==> config.mk <==
export PLATFORM = asap7
export DESIGN_NAME = mac_sequencer_flat
export DESIGN_NICKNAME = d
export VERILOG_FILES = /design/src/rtl/mac_sequencer_if.sv /design/src/rtl/mac_sequencer.sv /design/src/flat_wrapper.sv
export SDC_FILE = /design/constraint.sdc
export NUM_CORES = 1
export LEC_CHECK = 0
export ABC_AREA = 1
export BUFFER_PORTS_ARGS = -buffer_cell BUFx4_ASAP7_75t_R
export CAP_MARGIN = 10
export CELL_PAD_IN_SITES_DETAIL_PLACEMENT = 0
export CELL_PAD_IN_SITES_GLOBAL_PLACEMENT = 1
export CORE_MARGIN = 2.5
export CORE_UTILIZATION = 49
export CORNER = BC
export DETAILED_ROUTE_END_ITERATION = 7
export HOLD_SLACK_MARGIN = 15.0
export PLACE_DENSITY = 0.87
export SLEW_MARGIN = 20
export SYNTH_ARGS = -nofsm -noshare
export SYNTH_HDL_FRONTEND = slang
export SYNTH_SLANG_ARGS = --single-unit
==> constraint.sdc <==
# times in ps, capacitances in fF
create_clock -name Clock -period 375 [get_ports Clock]
set_clock_uncertainty 15 [all_clocks]
set_input_delay 18.75 -clock Clock [delete_from_list [all_inputs] [get_ports Clock]]
set_output_delay 18.75 -clock Clock [all_outputs]
set_load 2 [all_outputs]
==> src/rtl/mac_sequencer_if.sv <==
// Handshake and data bundle for mac_sequencer: start/clr requests, operands,
// and the registered status/result returned by the sequencer.
interface mac_sequencer_if;
    logic        start;
    logic        clr;
    logic [7:0]  a;
    logic [7:0]  b;
    logic [7:0]  c;
    logic [7:0]  d;
    logic        busy;
    logic        done;
    logic [15:0] sum;
    logic        overflow;

    modport master (
        output start, clr, a, b, c, d,
        input  busy, done, sum, overflow
    );

    modport slave (
        input  start, clr, a, b, c, d,
        output busy, done, sum, overflow
    );
endinterface

==> src/rtl/mac_sequencer.sv <==
// Computes S = A*B + C*D with one shared 8x8 shift-add multiplier over 19 cycles.
// Define MAC_SEQ_ACCUM_EN to accumulate into sum with a sticky overflow flag.
module mac_sequencer (
    input  logic            Clock,
    input  logic            Resetn,
    mac_sequencer_if.slave  bus
);

    typedef enum logic [2:0] {
        IDLE   = 3'd0,
        MUL_AB = 3'd1,
        MUL_CD = 3'd2,
        ADD    = 3'd3,
        DONE   = 3'd4
    } state_t;

    state_t      state;
    logic [7:0]  ra, rb, rc, rd;
    logic [15:0] p0, p1;
    logic [15:0] mcand;
    logic [7:0]  mlr;
    logic [15:0] pp;
    logic [2:0]  cnt;
    logic [15:0] sum_q;
    logic        ovf_q;
    logic        busy_q;
    logic        done_q;

    logic [7:0]  sel_hi, sel_lo;
    logic [15:0] cur_mcand;
    logic [7:0]  cur_mlr;
    logic [15:0] pp_base;
    logic [15:0] pp_nxt;
    logic [15:0] sum_nxt;
    logic        ovf_nxt;

    // The first iteration of each product takes its operands straight from the
    // operand registers, so no separate load cycle is needed between products.
    always_comb begin
        sel_hi    = (state == MUL_AB) ? ra : rc;
        sel_lo    = (state == MUL_AB) ? rb : rd;
        cur_mcand = (cnt == 3'd0) ? {8'h00, sel_hi} : mcand;
        cur_mlr   = (cnt == 3'd0) ? sel_lo : mlr;
        pp_base   = (cnt == 3'd0) ? 16'h0000 : pp;
        pp_nxt    = pp_base + (cur_mlr[0] ? cur_mcand : 16'h0000);
    end

`ifdef MAC_SEQ_ACCUM_EN
    logic [17:0] acc;

    always_comb begin
        acc     = {2'b00, sum_q} + {2'b00, p0} + {2'b00, p1};
        sum_nxt = acc[15:0];
        ovf_nxt = ovf_q | acc[16] | acc[17];
    end
`else
    logic [16:0] add;

    always_comb begin
        add     = {1'b0, p0} + {1'b0, p1};
        sum_nxt = add[15:0];
        ovf_nxt = add[16];
    end
`endif

    always_ff @(posedge Clock) begin
        if (!Resetn) begin
            state  <= IDLE;
            ra     <= '0;
            rb     <= '0;
            rc     <= '0;
            rd     <= '0;
            p0     <= '0;
            p1     <= '0;
            mcand  <= '0;
            mlr    <= '0;
            pp     <= '0;
            cnt    <= '0;
            sum_q  <= '0;
            ovf_q  <= 1'b0;
            busy_q <= 1'b0;
            done_q <= 1'b0;
        end else if (bus.clr) begin
            state  <= IDLE;
            cnt    <= '0;
            sum_q  <= '0;
            ovf_q  <= 1'b0;
            busy_q <= 1'b0;
            done_q <= 1'b0;
        end else begin
            case (state)
                IDLE: begin
                    done_q <= 1'b0;
                    if (bus.start) begin
                        ra     <= bus.a;
                        rb     <= bus.b;
                        rc     <= bus.c;
                        rd     <= bus.d;
                        cnt    <= '0;
                        busy_q <= 1'b1;
                        state  <= MUL_AB;
                    end
                end
                MUL_AB, MUL_CD: begin
                    mcand <= cur_mcand << 1;
                    mlr   <= cur_mlr >> 1;
                    pp    <= pp_nxt;
                    cnt   <= cnt + 3'd1;
                    // cnt wraps to 0 here, which restarts the next product
                    if (cnt == 3'd7) begin
                        if (state == MUL_AB) begin
                            p0    <= pp_nxt;
                            state <= MUL_CD;
                        end else begin
                            p1    <= pp_nxt;
                            state <= ADD;
                        end
                    end
                end
                ADD: begin
                    sum_q  <= sum_nxt;
                    ovf_q  <= ovf_nxt;
                    busy_q <= 1'b0;
                    done_q <= 1'b1;
                    state  <= DONE;
                end
                DONE: begin
                    done_q <= 1'b0;
                    state  <= IDLE;
                end
                default: begin
                    busy_q <= 1'b0;
                    done_q <= 1'b0;
                    state  <= IDLE;
                end
            endcase
        end
    end

    assign bus.busy     = busy_q;
    assign bus.done     = done_q;
    assign bus.sum      = sum_q;
    assign bus.overflow = ovf_q;

endmodule

==> src/flat_wrapper.sv <==
// flat-port wrapper written by rule: the top's interface ports become plain ports
module mac_sequencer_flat 
  (Clock, Resetn, bus_start, bus_clr, bus_a, bus_b, bus_c, bus_d, bus_busy, bus_done, bus_sum, bus_overflow);
  mac_sequencer_if bus_i ();
  input  logic Clock;
  input  logic Resetn;
  input wire logic [$bits(bus_i.start)-1:0] bus_start;
  input wire logic [$bits(bus_i.clr)-1:0] bus_clr;
  input wire logic [$bits(bus_i.a)-1:0] bus_a;
  input wire logic [$bits(bus_i.b)-1:0] bus_b;
  input wire logic [$bits(bus_i.c)-1:0] bus_c;
  input wire logic [$bits(bus_i.d)-1:0] bus_d;
  output wire logic [$bits(bus_i.busy)-1:0] bus_busy;
  output wire logic [$bits(bus_i.done)-1:0] bus_done;
  output wire logic [$bits(bus_i.sum)-1:0] bus_sum;
  output wire logic [$bits(bus_i.overflow)-1:0] bus_overflow;
  assign bus_i.start = bus_start;
  assign bus_i.clr = bus_clr;
  assign bus_i.a = bus_a;
  assign bus_i.b = bus_b;
  assign bus_i.c = bus_c;
  assign bus_i.d = bus_d;
  assign bus_busy = bus_i.busy;
  assign bus_done = bus_i.done;
  assign bus_sum = bus_i.sum;
  assign bus_overflow = bus_i.overflow;
  mac_sequencer u_core (.Clock(Clock), .Resetn(Resetn), .bus(bus_i));
endmodule
* Word-level counts from Yosys, hierarchy flattened
Index checks and enable logic that the tools add are counted.
Word-level totals: output and inout port bits 19, bits of input ports 36, word-level logic and storage cells 57, flip-flop bits (word level) 127
Cells by class: eq/ne operators 7, reductions and logical operators 13, $add $sub $neg 3, bitwise gates (word level) 4, multiplexer cells 15
Operator list (count):
- $mux W16 | 3
- $mux W8 | 3
- $add A16 B16 Y17 | 1
- $add A16 B16 Y16 | 1
- $mux W3 | 3
- $pmux W3 S3 | 1
- $reduce_and A2 Y1 | 4
- $reduce_and A4 Y1 | 2
- $eq A3 B2 Y1 const B | 2
- $eq A3 B3 Y1 const B | 2
- $logic_not A3 Y1 | 2
- $pmux W3 S2 | 1
- $not A1 Y1 | 4
- $pmux W1 S2 | 2
- $reduce_or A2 Y1 | 2
- $add A3 B1 Y3 const B | 1
- $eq A3 B1 Y1 const B | 1
- $reduce_and A3 Y1 | 1
- $reduce_or A3 Y1 | 1
- $mux W1 | 2
- $ne A2 B1 Y1 const B | 1
- $ne A2 B2 Y1 const B | 1
- $reduce_bool A2 Y1 | 1

* Logic depth before layout (Yosys ltp)
Gate-level depths: netlist of the first run.
word-level depth 5, mapped depth 16

* Worst setup path after synthesis of the first run
Ideal clock, no wire load.
path type register -> register, start register u_core.cnt[2], end register u_core.pp[13], path buffers 2, data arrival time 298.8 ps, slack 46.4 ps, setup time 14.8 ps, cell stages (with the launch flop) 16, path through DFFHQNx1 -> INVx3 -> NOR2x2 -> INVx4 -> BUFx6f -> BUFx3 -> NAND2x1 -> OAI21x1 -> AND3x4 -> FAx1 -> NOR2x1 -> AOI21x1 -> NOR2x1 -> OAI21x1 -> XOR2x2 -> AOI21x1
On the way: cells in the longest elaborated chain, start to end 4, elaborated cells on any way between the ends 6
RTL lines:
- from (decl) | line mac_sequencer.sv:23 | logic [2:0] cnt;
- from (signal assigned) | line mac_sequencer.sv:108 | cnt <= cnt + 3'd1;
- $logic_not A3 Y1 * | line mac_sequencer.sv:42, mac_sequencer.sv:43, mac_sequencer.sv:44
- $mux W16 or $mux W8 (tied branches) | line mac_sequencer.sv:42, mac_sequencer.sv:43
- $mux W16 | line mac_sequencer.sv:45 | pp_nxt = pp_base + (cur_mlr[0] ? cur_mcand : 16'h0000);
- $add A16 B16 Y16 * | line mac_sequencer.sv:45
- to (signal assigned) | line mac_sequencer.sv:107 | pp <= pp_nxt;
- to (decl) | line mac_sequencer.sv:22 | logic [15:0] pp;
Mark *: on every way between the ends. The rest lies on a longest branch, timed or not. A chain may end at the register's enable or synchronous reset.

* Final worst setup path of the first run
Ends and elaborated chain as after synthesis.

==> results.json, run 1 <==
{
  "status": "finished, final reports clean",
  "power_leakage_nw": 88.1,
  "clk_pin_slew_ps": 14,
  "timing.critical_path.buf_inv": 4,
  "end_kind": "flip-flop",
  "tightest_slew_ps": 149,
  "ir_drop_v": 0.00399,
  "antenna_cells": 0,
  "wl_m3_um": 1190,
  "ant_nets": 0,
  "fmax_mhz": 2880,
  "crit_slowest_cell": "DFFHQNx1",
  "clk_latency_ps": 63,
  "vias": 8319,
  "areaGrowthSynthToFinish_pct": 22.7,
  "crit_chain": "INVx3 > NOR2x2 > INVx4 > NAND2x2 > OAI21x1 > BUFx6f > AOI21x1 > INVx2 > NAND2x2 > NOR2x1 > AOI21x1 > NOR2x1 > OAI21x1 > XOR2x2 > AOI21x1",
  "layout.nets": 1135,
  "synth_seq_cells": 127,
  "dieArea_um2": 400,
  "clockBufferDepth": 2,
  "r2r-start": "u_core.cnt[2]",
  "numCtsBuffers": 17,
  "netlist_top_cells_count": "DFFHQNx1 (127), AO21x1 (101), INVx1 (98)",
  "synth_cell_types": 36,
  "routed_via_density": 6.84,
  "grt_pass1_wl_um": 3780,
  "utilization_pct": 62.2,
  "hp-class": "in -> reg",
  "grt-ovfl-total": 0,
  "cp_data_required_time_ps": 407,
  "synth_top_cell_by_area": "DFFHQNx1",
  "gp_congestion": 0.565,
  "ys_warn_count": 1,
  "slew_headroom_pct": 53.5,
  "die_h_um": 20.0,
  "max_stage_delay_ps": 55,
  "grtUsageTotal_pct": 7.10,
  "yosysMostFrequentCell": "DFFHQNx1",
  "crit_fanout": 14,
  "htreeDepth": 4,
  "port_buffers": 54,
  "root_buffer": "BUFx4",
  "wl_m4_um": 161,
  "synth_top_area_share_pct": 33.6,
  "setup_tns_ps": 0,
  "cp-startpoint": "u_core.cnt[2]",
  "syn_inst": 880,
  "power_switching_mw": 0.403,
  "grt_max_degree": 59,
  "avgSynthCellArea_um2": 0.125,
  "fin_crit_ps": 348,
  "hpwl_um": 1540,
  "cts_tree": "built",
  "dr.pass1.iters": 4,
  "clock_sink_count": 127,
  "yosys-top-cells-area": "DFFHQNx1 (34%), AOI21x1 (8.8%), AO21x1 (8.0%), NAND2x1 (6.7%), NOR2x1 (5.4%)",
  "initial_utilization_pct": 50.7,
  "setup_viol": 0,
  "numPlacedInstances": 1014,
  "netlist_area_um2": 110,
  "drv_cap": 0,
  "io_pins": 55,
  "dp_slack_ps": 37.4,
  "p_per_area_mw_per_mm2": 10800,
  "grt_pass1_vias": 7578,
  "arrival_ps": 380,
  "synth_nets": 919,
  "hold_viol": 0,
  "min_period_over_period_pct": 92.7,
  "crit_path_frequent_cell": "AOI21x1",
  "drive_gt1_share_pct": 41.1,
  "swShare_pct": 27.7,
  "holdCritStartpoint": "bus_start",
  "seqPwrFrac_pct": 39.3,
  "synth-main-ff-cell": "DFFHQNx1",
  "wirelength_um": 2360,
  "setup_ws_ps": 27.5,
  "postCtsSetupBuffers": 0,
  "coreArea_um2": 217,
  "wl_per_cell_um": 1.94,
  "startpoint_type": "flip-flop",
  "ff2ff_setup_slack_ps": 27,
  "ys_seq_area_share_pct": 33.6,
  "cpLargestDelayFamily": "compound AO/OA/AOI/OAI gates",
  "pwr-share-comb_pct": 18.4,
  "async_flop_share_pct": 0,
  "final_cells": 1216,
  "rsz0062_at_grt": "no",
  "clkPwrFrac_pct": 42.2,
  "die-width_um": 20.0,
  "drv_slew": 0,
  "wl_m2_um": 936,
  "fin_total_pwr_mw": 1.46,
  "crit_type": "reg -> reg",
  "drtIter0Drc": 159,
  "drc": 0,
  "p_int_mw": 1.05,
  "row_count": 54
}
[worst reg2reg max path: stages (launching register included)]
cell and delay, ps:
DFFHQNx1 55, INVx3 12, NOR2x2 18, INVx4 19, NAND2x2 13, OAI21x1 28, BUFx6f 29, AOI21x1 21
INVx2 13, NAND2x2 15, NOR2x1 16, AOI21x1 19, NOR2x1 12, OAI21x1 11, XOR2x2 25, AOI21x1 10
[final cells by class]
type	count	area, µm²
Tap cell	108	3.15
Multi-Input combinational cell	607	65.1
Inverter	103	4.64
Clock inverter	9	1.02
Clock buffer	22	4.78
Fill cell	1043	82.1
Timing Repair Buffer	240	19.4
Sequential cell	127	37.0
[per-stage QoR]
stage | hold slack, ps | cell area (µm²)
after floorplan | 11.3 | 110
after global placement | 22.8 | 117
after detailed placement | 23.4 | 117
after CTS | 15.5 | 135
after global routing | 15.5 | 135
final | 15.1 | 135
[layout by cell type (no fill, tap or decap), types with 9 or more instances in the layout]
master / instances
AND2x2: 29
AND3x1: 9
AO21x1: 101
AOI21x1: 83
BUFx10: 16
BUFx2: 172
BUFx3: 13
BUFx4: 55
DFFHQNx1: 127
INVx1: 98
NAND2x1: 84
NAND3x1: 9
NOR2x1: 68
OA211x2: 45
OA21x2: 51
OAI21x1: 48
XOR2x2: 29
[worst paths after layout]
kind,cells past startpoint,to
setup / recovery,15,u_core.pp[13]
hold / removal,6,u_core.bus.busy
setup reg to reg,15,u_core.pp[13]
hold reg to reg,1,u_core.pp[2]
[what timing repair did]
item / in CTS / in global routing
hold buffers: 171 / 0
endpoints found under the setup margin: 0 / 0
hold endpoints to repair: 78 / 0
resized for setup: 0 / 0
[cell families after synthesis]
logic type	count (synthesis)	synth area share [%]
compound gates	340	33.3
flops	127	33.6
simple gates	226	19.7
xor+xnor	37	5.40
buf+inv	146	7.33
fa+ha+maj	4	0.675
[sequential cells by signal, summed over array words and instances, names as in the netlist]
register	cells
u_core.cnt	3
u_core.pp	16
u_core.rc	8
u_core.mlr	7
u_core.bus.busy	1
u_core.rb	8
u_core.bus.overflow	1
u_core.state	3
u_core.bus.sum	16
u_core.p1	16
u_core.bus.done	1
u_core.rd	8
u_core.mcand	15
u_core.ra	8
u_core.p0	16
[power by group through the flow]
| stage | Combinational (mW) | Clock [mW] | Sequential, mW |
|---|---|---|---|
| 2_1_floorplan | 0.190 | 0 | 0.584 |
| 3_3_place_gp | 0.218 | 0 | 0.587 |
| 3_5_place_dp | 0.219 | 0 | 0.587 |
| 4_1_cts | 0.261 | 0.614 | 0.572 |
| 5_1_grt | 0.278 | 0.634 | 0.573 |
| 6_report | 0.268 | 0.615 | 0.572 |
[routing by layer]
| metal | up-vias | part of all wire, % | track usage [%] |
|---|---|---|---|
| M1 | 3365 | - | - |
| M2 | 4544 | 40 | 15.7 |
| M3 | 354 | 50 | 14.5 |
| M4 | 56 | 6.8 | 1.86 |
| M5 | 0 | 3.3 | 2.18 |
| M6 | 0 | 0 | 0 |
| M7 | - | 0 | 0 |
Note: power is estimated with default switching activity, not from simulation.
==> inputs of run 2 (changes only) <==
--- a/config.mk
+++ b/config.mk
@@ -5,17 +5,17 @@
 export SDC_FILE = /design/constraint.sdc
 export NUM_CORES = 1
 export LEC_CHECK = 0
-export ABC_AREA = 1
 export BUFFER_PORTS_ARGS = -buffer_cell BUFx4_ASAP7_75t_R
 export CAP_MARGIN = 10
 export CELL_PAD_IN_SITES_DETAIL_PLACEMENT = 0
 export CELL_PAD_IN_SITES_GLOBAL_PLACEMENT = 1
+export CORE_ASPECT_RATIO = 0.8
 export CORE_MARGIN = 2.5
 export CORE_UTILIZATION = 49
 export CORNER = BC
 export DETAILED_ROUTE_END_ITERATION = 7
 export HOLD_SLACK_MARGIN = 15.0
-export PLACE_DENSITY = 0.87
+export PLACE_DENSITY = 0.86
 export SLEW_MARGIN = 20
 export SYNTH_ARGS = -nofsm -noshare
 export SYNTH_HDL_FRONTEND = slang
==> run 2 against run 1 <==
Net effect:
- sequential share of layout area about the same
- combinational power decreased by 41%
- flip-flop and latch count unchanged
- critical path type unchanged
- global-route usage increased by 0.18 points
- highest routed layer unchanged
- register-to-register slack got worse by 7 ps
==> results.json, run 2 <==
{
  "crit_path_frequent_cell": "OA31x2",
  "synth_seq_cells": 127,
  "rsz0062_at_grt": "no",
  "slew_headroom_pct": 47.8,
  "areaGrowthSynthToFinish_pct": 21.8,
  "grtUsageTotal_pct": 7.27,
  "vias": 8605,
  "antenna_cells": 0,
  "die-width_um": 21.8,
  "fin_crit_ps": 354,
  "arrival_ps": 400,
  "synth_top_area_share_pct": 33.4,
  "drv_cap": 0,
  "routed_via_density": 7.46,
  "dieArea_um2": 403,
  "grt_pass1_vias": 7698,
  "crit_chain": "INVx2 > OA31x2 > OA31x2 > NOR2x1 > FAx1 > OA21x2 > OAI21x1 > AOI21x1 > OA31x2 > XNOR2x2 > OA211x2",
  "tightest_slew_ps": 167,
  "syn_inst": 852,
  "power_leakage_nw": 94.5,
  "clock_sink_count": 127,
  "clk_pin_slew_ps": 13,
  "nFillCells": 979,
  "setup_tns_ps": 0,
  "hpwl_um": 1530,
  "clockBufferDepth": 2,
  "crit_slowest_cell": "DFFHQNx1",
  "async_flop_share_pct": 0,
  "grt_max_degree": 95,
  "setup_ws_ps": 20.6,
  "coreArea_um2": 221,
  "numCtsBuffers": 17,
  "root_buffer": "BUFx4",
  "cp_data_required_time_ps": 420,
  "synth_cell_types": 38,
  "p_per_area_mw_per_mm2": 9900,
  "crit_type": "reg -> reg",
  "cts_resized": 0,
  "m2_usage_pct": 16.4,
  "avgSynthCellArea_um2": 0.130,
  "die_h_um": 18.5,
  "drv_slew": 0,
  "synth_nets": 891,
  "ys_seq_area_share_pct": 33.4,
  "synth-main-ff-cell": "DFFHQNx1",
  "dp_slack_ps": 21.8,
  "initial_utilization_pct": 50.1,
  "multiInputGateArea_um2": 66.3,
  "drtIter0Drc": 288,
  "gp_congestion": 0.551,
  "layout_common_cells": "BUFx2 (166), DFFHQNx1 (127), OA211x2 (120)",
  "dr.pass1.iters": 4,
  "hold_viol": 0,
  "ir_drop_v": 0.00360,
  "clk_latency_ps": 65,
  "row_count": 49,
  "drc": 0,
  "wirelength_um": 2450,
  "end_kind": "flip-flop",
  "synth_top_cell_by_area": "DFFHQNx1",
  "regArea_um2": 37.0,
  "use_m3_pct": 14.6,
  "port_buffers": 54,
  "m4_usage_pct": 2.47,
  "netlist_area_um2": 111,
  "layout_commonest_cell": "BUFx2",
  "setup_viol": 0,
  "ant_nets": 0,
  "status": "finished, final reports clean",
  "htreeDepth": 4,
  "wl_per_cell_um": 2.13,
  "startpoint_type": "flip-flop",
  "netlist_top_cells_count": "DFFHQNx1 (127), OA211x2 (120), NAND2x1 (102)",
  "yosys-top-cells-area": "DFFHQNx1 (33%), OA211x2 (13%), NAND2x1 (8.0%), XNOR2x2 (4.6%), BUFx2 (4.3%)",
  "busiest_layer": "M2",
  "grt-ovfl-total": 0,
  "grt_pass1_wl_um": 3880,
  "ys_warn_count": 1,
  "io_pins": 55,
  "postCtsSetupBuffers": 0,
  "hp-class": "in -> reg",
  "cts_tree": "built",
  "max_stage_delay_ps": 57,
  "yosysMostFrequentCell": "DFFHQNx1",
  "crit_fanout": 11,
  "min_period_over_period_pct": 94.5,
  "layout.nets": 1081,
  "drive_gt1_share_pct": 54.3,
  "fmax_mhz": 2820
}
run 2: area by class of cell:
class,instances,share of cell area (%)
Clock buffer,19,3.14
Sequential cell,127,27.4
Clock inverter,13,2.03
Tap cell,98,2.11
Inverter,51,1.67
Timing Repair Buffer,241,14.6
Multi-Input combinational cell,604,49.0
run 2: metal layers:
layer  wire (µm)  up-vias  share of wire (%)
M1             -     3377                  -
M2           971     4698                 40
M3          1200      462                 49
M4           218       68                8.9
M5            64        0                2.6
M6             0        0                  0
M7             0        -                  0
run 2: critical path: cells and delay by family, from the launching register on:
family / cells / cell delay, ps
buf+inv: 1 / 28
flops: 1 / 57
simple gates: 1 / 20
xor+xnor: 1 / 28
compound gates: 7 / 175
fa+ha+maj: 1 / 23
run 2: power by group:
| group | internal [mW] | switching [mW] |
|---|---|---|
| Sequential | 0.530 | 0.0142 |
| Clock | 0.356 | 0.281 |
| Combinational | 0.0907 | 0.0676 |
| Total | 0.976 | 0.362 |
run 2: cell families after synthesis:
family	after synthesis	share of synthesized area [%]
flip-flops	127	33.4
buffers and inverters	121	6.91
AND/OR/NAND/NOR	287	23.1
AO/OA/AOI/OAI	251	27.4
XOR/XNOR	47	6.82
adder cells (fa/ha/maj)	19	2.44
run 2: final timing paths:
check | cells past startpoint | end | start | slack [ps]
hold / removal | 3 | u_core.p0[14] | Resetn | 13
hold reg to reg | 1 | u_core.mlr[4] | u_core.mlr[4] | 25
setup / recovery | 11 | u_core.p0[13] | u_core.state[1] | 21
setup reg to reg | 11 | u_core.p0[13] | u_core.state[1] | 21
run 2: metrics by stage:
| step | instance area, µm² | power, mW | cells | utilization, % | hold slack (ps) |
|---|---|---|---|---|---|
| 6_report | 135 | 1.34 | 1153 | 61.1 | 12.8 |
| 5_1_grt | 135 | 1.36 | 1153 | 61.1 | 15.6 |
| 4_1_cts | 135 | 1.33 | 1153 | 61.1 | 20.3 |
| 3_5_place_dp | 116 | 0.673 | 955 | 52.5 | 24.4 |
| 3_3_place_gp | 116 | 0.673 | 955 | 52.5 | 24.5 |
| 2_1_floorplan | 111 | 0.652 | 852 | - | 14.8 |
run 2: timing repair:
action	CTS	global route
endpoints found under the setup margin	0	0
hold buffers	166	0
hold endpoints to repair	80	0
==> inputs of run 3 (changes only) <==
--- a/config.mk
+++ b/config.mk
@@ -9,7 +9,6 @@
 export CAP_MARGIN = 10
 export CELL_PAD_IN_SITES_DETAIL_PLACEMENT = 0
 export CELL_PAD_IN_SITES_GLOBAL_PLACEMENT = 1
-export CORE_ASPECT_RATIO = 0.8
 export CORE_MARGIN = 2.5
 export CORE_UTILIZATION = 49
 export CORNER = BC
==> run 3 against run 2 <==
Net effect:
- core utilization fell by 0.30 points
- die area is 0.23% lower
- via count fell by 3.0%
- combinational power is essentially flat
- sequential power is essentially flat
- sequential share of layout area about the same
- critical path type unchanged
- critical endpoint is now u_core.p1[13]
==> results.json, run 3 (same netlist as run 2, synthesis figures left out) <==
{
  "status": "finished, final reports clean",
  "clock_sink_count": 127,
  "setup_ws_ps": 15.6,
  "drv_cap": 0,
  "layout.nets": 1081,
  "port_buffers": 54,
  "setup_viol": 0,
  "fin_crit_ps": 359,
  "slew_headroom_pct": 45.4,
  "p_per_area_mw_per_mm2": 9700,
  "dr.pass1.iters": 4,
  "vias": 8345,
  "wirelength_um": 2280,
  "nFillCells": 1081,
  "swShare_pct": 27.0,
  "setup_tns_ps": 0,
  "power_switching_mw": 0.354,
  "root_buffer": "BUFx4",
  "regArea_um2": 37.0,
  "drv_slew": 0,
  "cts_resized": 0,
  "seqPwrFrac_pct": 41.3,
  "layout_commonest_cell": "BUFx2",
  "p_int_mw": 0.960,
  "htreeDepth": 4,
  "crit_type": "reg -> reg",
  "startpoint_type": "flip-flop",
  "postCtsSetupBuffers": 0,
  "grtUsageTotal_pct": 6.75,
  "grt_max_degree": 95,
  "clkPwrFrac_pct": 46.7,
  "routed_via_density": 7.16,
  "hold_viol": 0,
  "layout_common_cells": "BUFx2 (167), DFFHQNx1 (127), OA211x2 (120)",
  "pwr-share-comb_pct": 12.0,
  "drtIter0Drc": 239,
  "numCtsBuffers": 17,
  "cp_data_required_time_ps": 420,
  "arrival_ps": 404,
  "end_kind": "flip-flop",
  "grt-ovfl-total": 0,
  "dieArea_um2": 402,
  "ff2ff_setup_slack_ps": 16,
  "clockBufferDepth": 2,
  "dp_slack_ps": 17.5,
  "drive_gt1_share_pct": 54.3,
  "ir_drop_v": 0.00395,
  "multiInputGateArea_um2": 66.3,
  "gp_congestion": 0.530,
  "drc": 0,
  "grt_pass1_wl_um": 3680,
  "min_period_over_period_pct": 95.9,
  "row_count": 55,
  "die-width_um": 20.1,
  "hold_buffers": 167,
  "wl_per_cell_um": 1.96,
  "cts_tree": "built",
  "ant_nets": 0,
  "hpwl_um": 1440,
  "areaGrowthSynthToFinish_pct": 22.0,
  "coreArea_um2": 223,
  "initial_utilization_pct": 49.8,
  "rsz0062_at_grt": "no",
  "clk_latency_ps": 64,
  "clk_pin_slew_ps": 13,
  "tightest_slew_ps": 175,
  "power_leakage_nw": 93.7,
  "crit_fanout": 11,
  "hp-class": "in -> reg",
  "fmax_mhz": 2780,
  "io_pins": 55,
  "antenna_cells": 0,
  "grt_pass1_vias": 7661,
  "die_h_um": 20.1
}
-- run 3: cell count changes in the layout (fill, tap and decap cells not counted) --
cell,change
INVx8,+1
BUFx2,+1
BUFx3,+2
BUFx6f,-3
BUFx12,+1
INVx6,-2
CKINVDCx6p67,+1
CKINVDCx8,-1
BUFx24,-1
CKINVDCx5p33,+1
-- run 3: area by class of cell --
cell class | count | share of cell area, %
clock buffers | 19 | 2.98
repair buffers | 241 | 14.5
inverters | 51 | 1.67
clock inverters | 13 | 2.22
well taps | 110 | 2.37
flip-flops and latches | 127 | 27.3
multi-input cells | 604 | 49.0
-- run 3: worst paths after layout --
path | cells past startpoint | from | end
hold / removal | 3 | Resetn | u_core.pp[14]
setup reg to reg | 11 | u_core.state[2] | u_core.p1[13]
setup / recovery | 11 | u_core.state[2] | u_core.p1[13]
hold reg to reg | 1 | u_core.mlr[4] | u_core.mlr[4]
-- run 3: power groups by stage --
| stage | clock network, mW | registers [mW] | logic [mW] |
|---|---|---|---|
| after floorplan | 0 | 0.557 | 0.0953 |
| after global placement | 0 | 0.559 | 0.114 |
| after detailed placement | 0 | 0.559 | 0.114 |
| after CTS | 0.616 | 0.543 | 0.154 |
| after global routing | 0.635 | 0.544 | 0.163 |
| final | 0.613 | 0.543 | 0.158 |
-- run 3: stage by stage --
step | hold slack [ps] | power (mW) | util [%] | instance area [µm²] | std cells
after floorplan | 14.8 | 0.652 | - | 111 | 852
after global placement | 24.4 | 0.673 | 52.2 | 116 | 966
after detailed placement | 24.6 | 0.673 | 52.2 | 116 | 966
after CTS | 19.1 | 1.31 | 60.8 | 135 | 1165
after global routing | 19.1 | 1.34 | 60.8 | 135 | 1165
final | 15.6 | 1.31 | 60.8 | 135 | 1165
-- run 3: layer usage --
metal | vias to the layer above | track usage, % | routed length [µm]
M7 | - | 0.0836 | 3
M6 | 2 | 0 | 0
M5 | 2 | 1.78 | 55
M4 | 63 | 2.16 | 175
M3 | 367 | 13.6 | 1130
M2 | 4536 | 15.1 | 910
M1 | 3375 | - | -
-- run 3: worst max-delay path, cell delays in order (launching register included) --
cell	delay (ps)
DFFHQNx1	47
INVx1	34
OA31x2	36
OA31x2	36
NOR2x1	20
FAx1	24
OA21x2	23
OAI21x1	10
AOI21x1	23
OA31x2	34
XNOR2x2	28
OA211x2	22
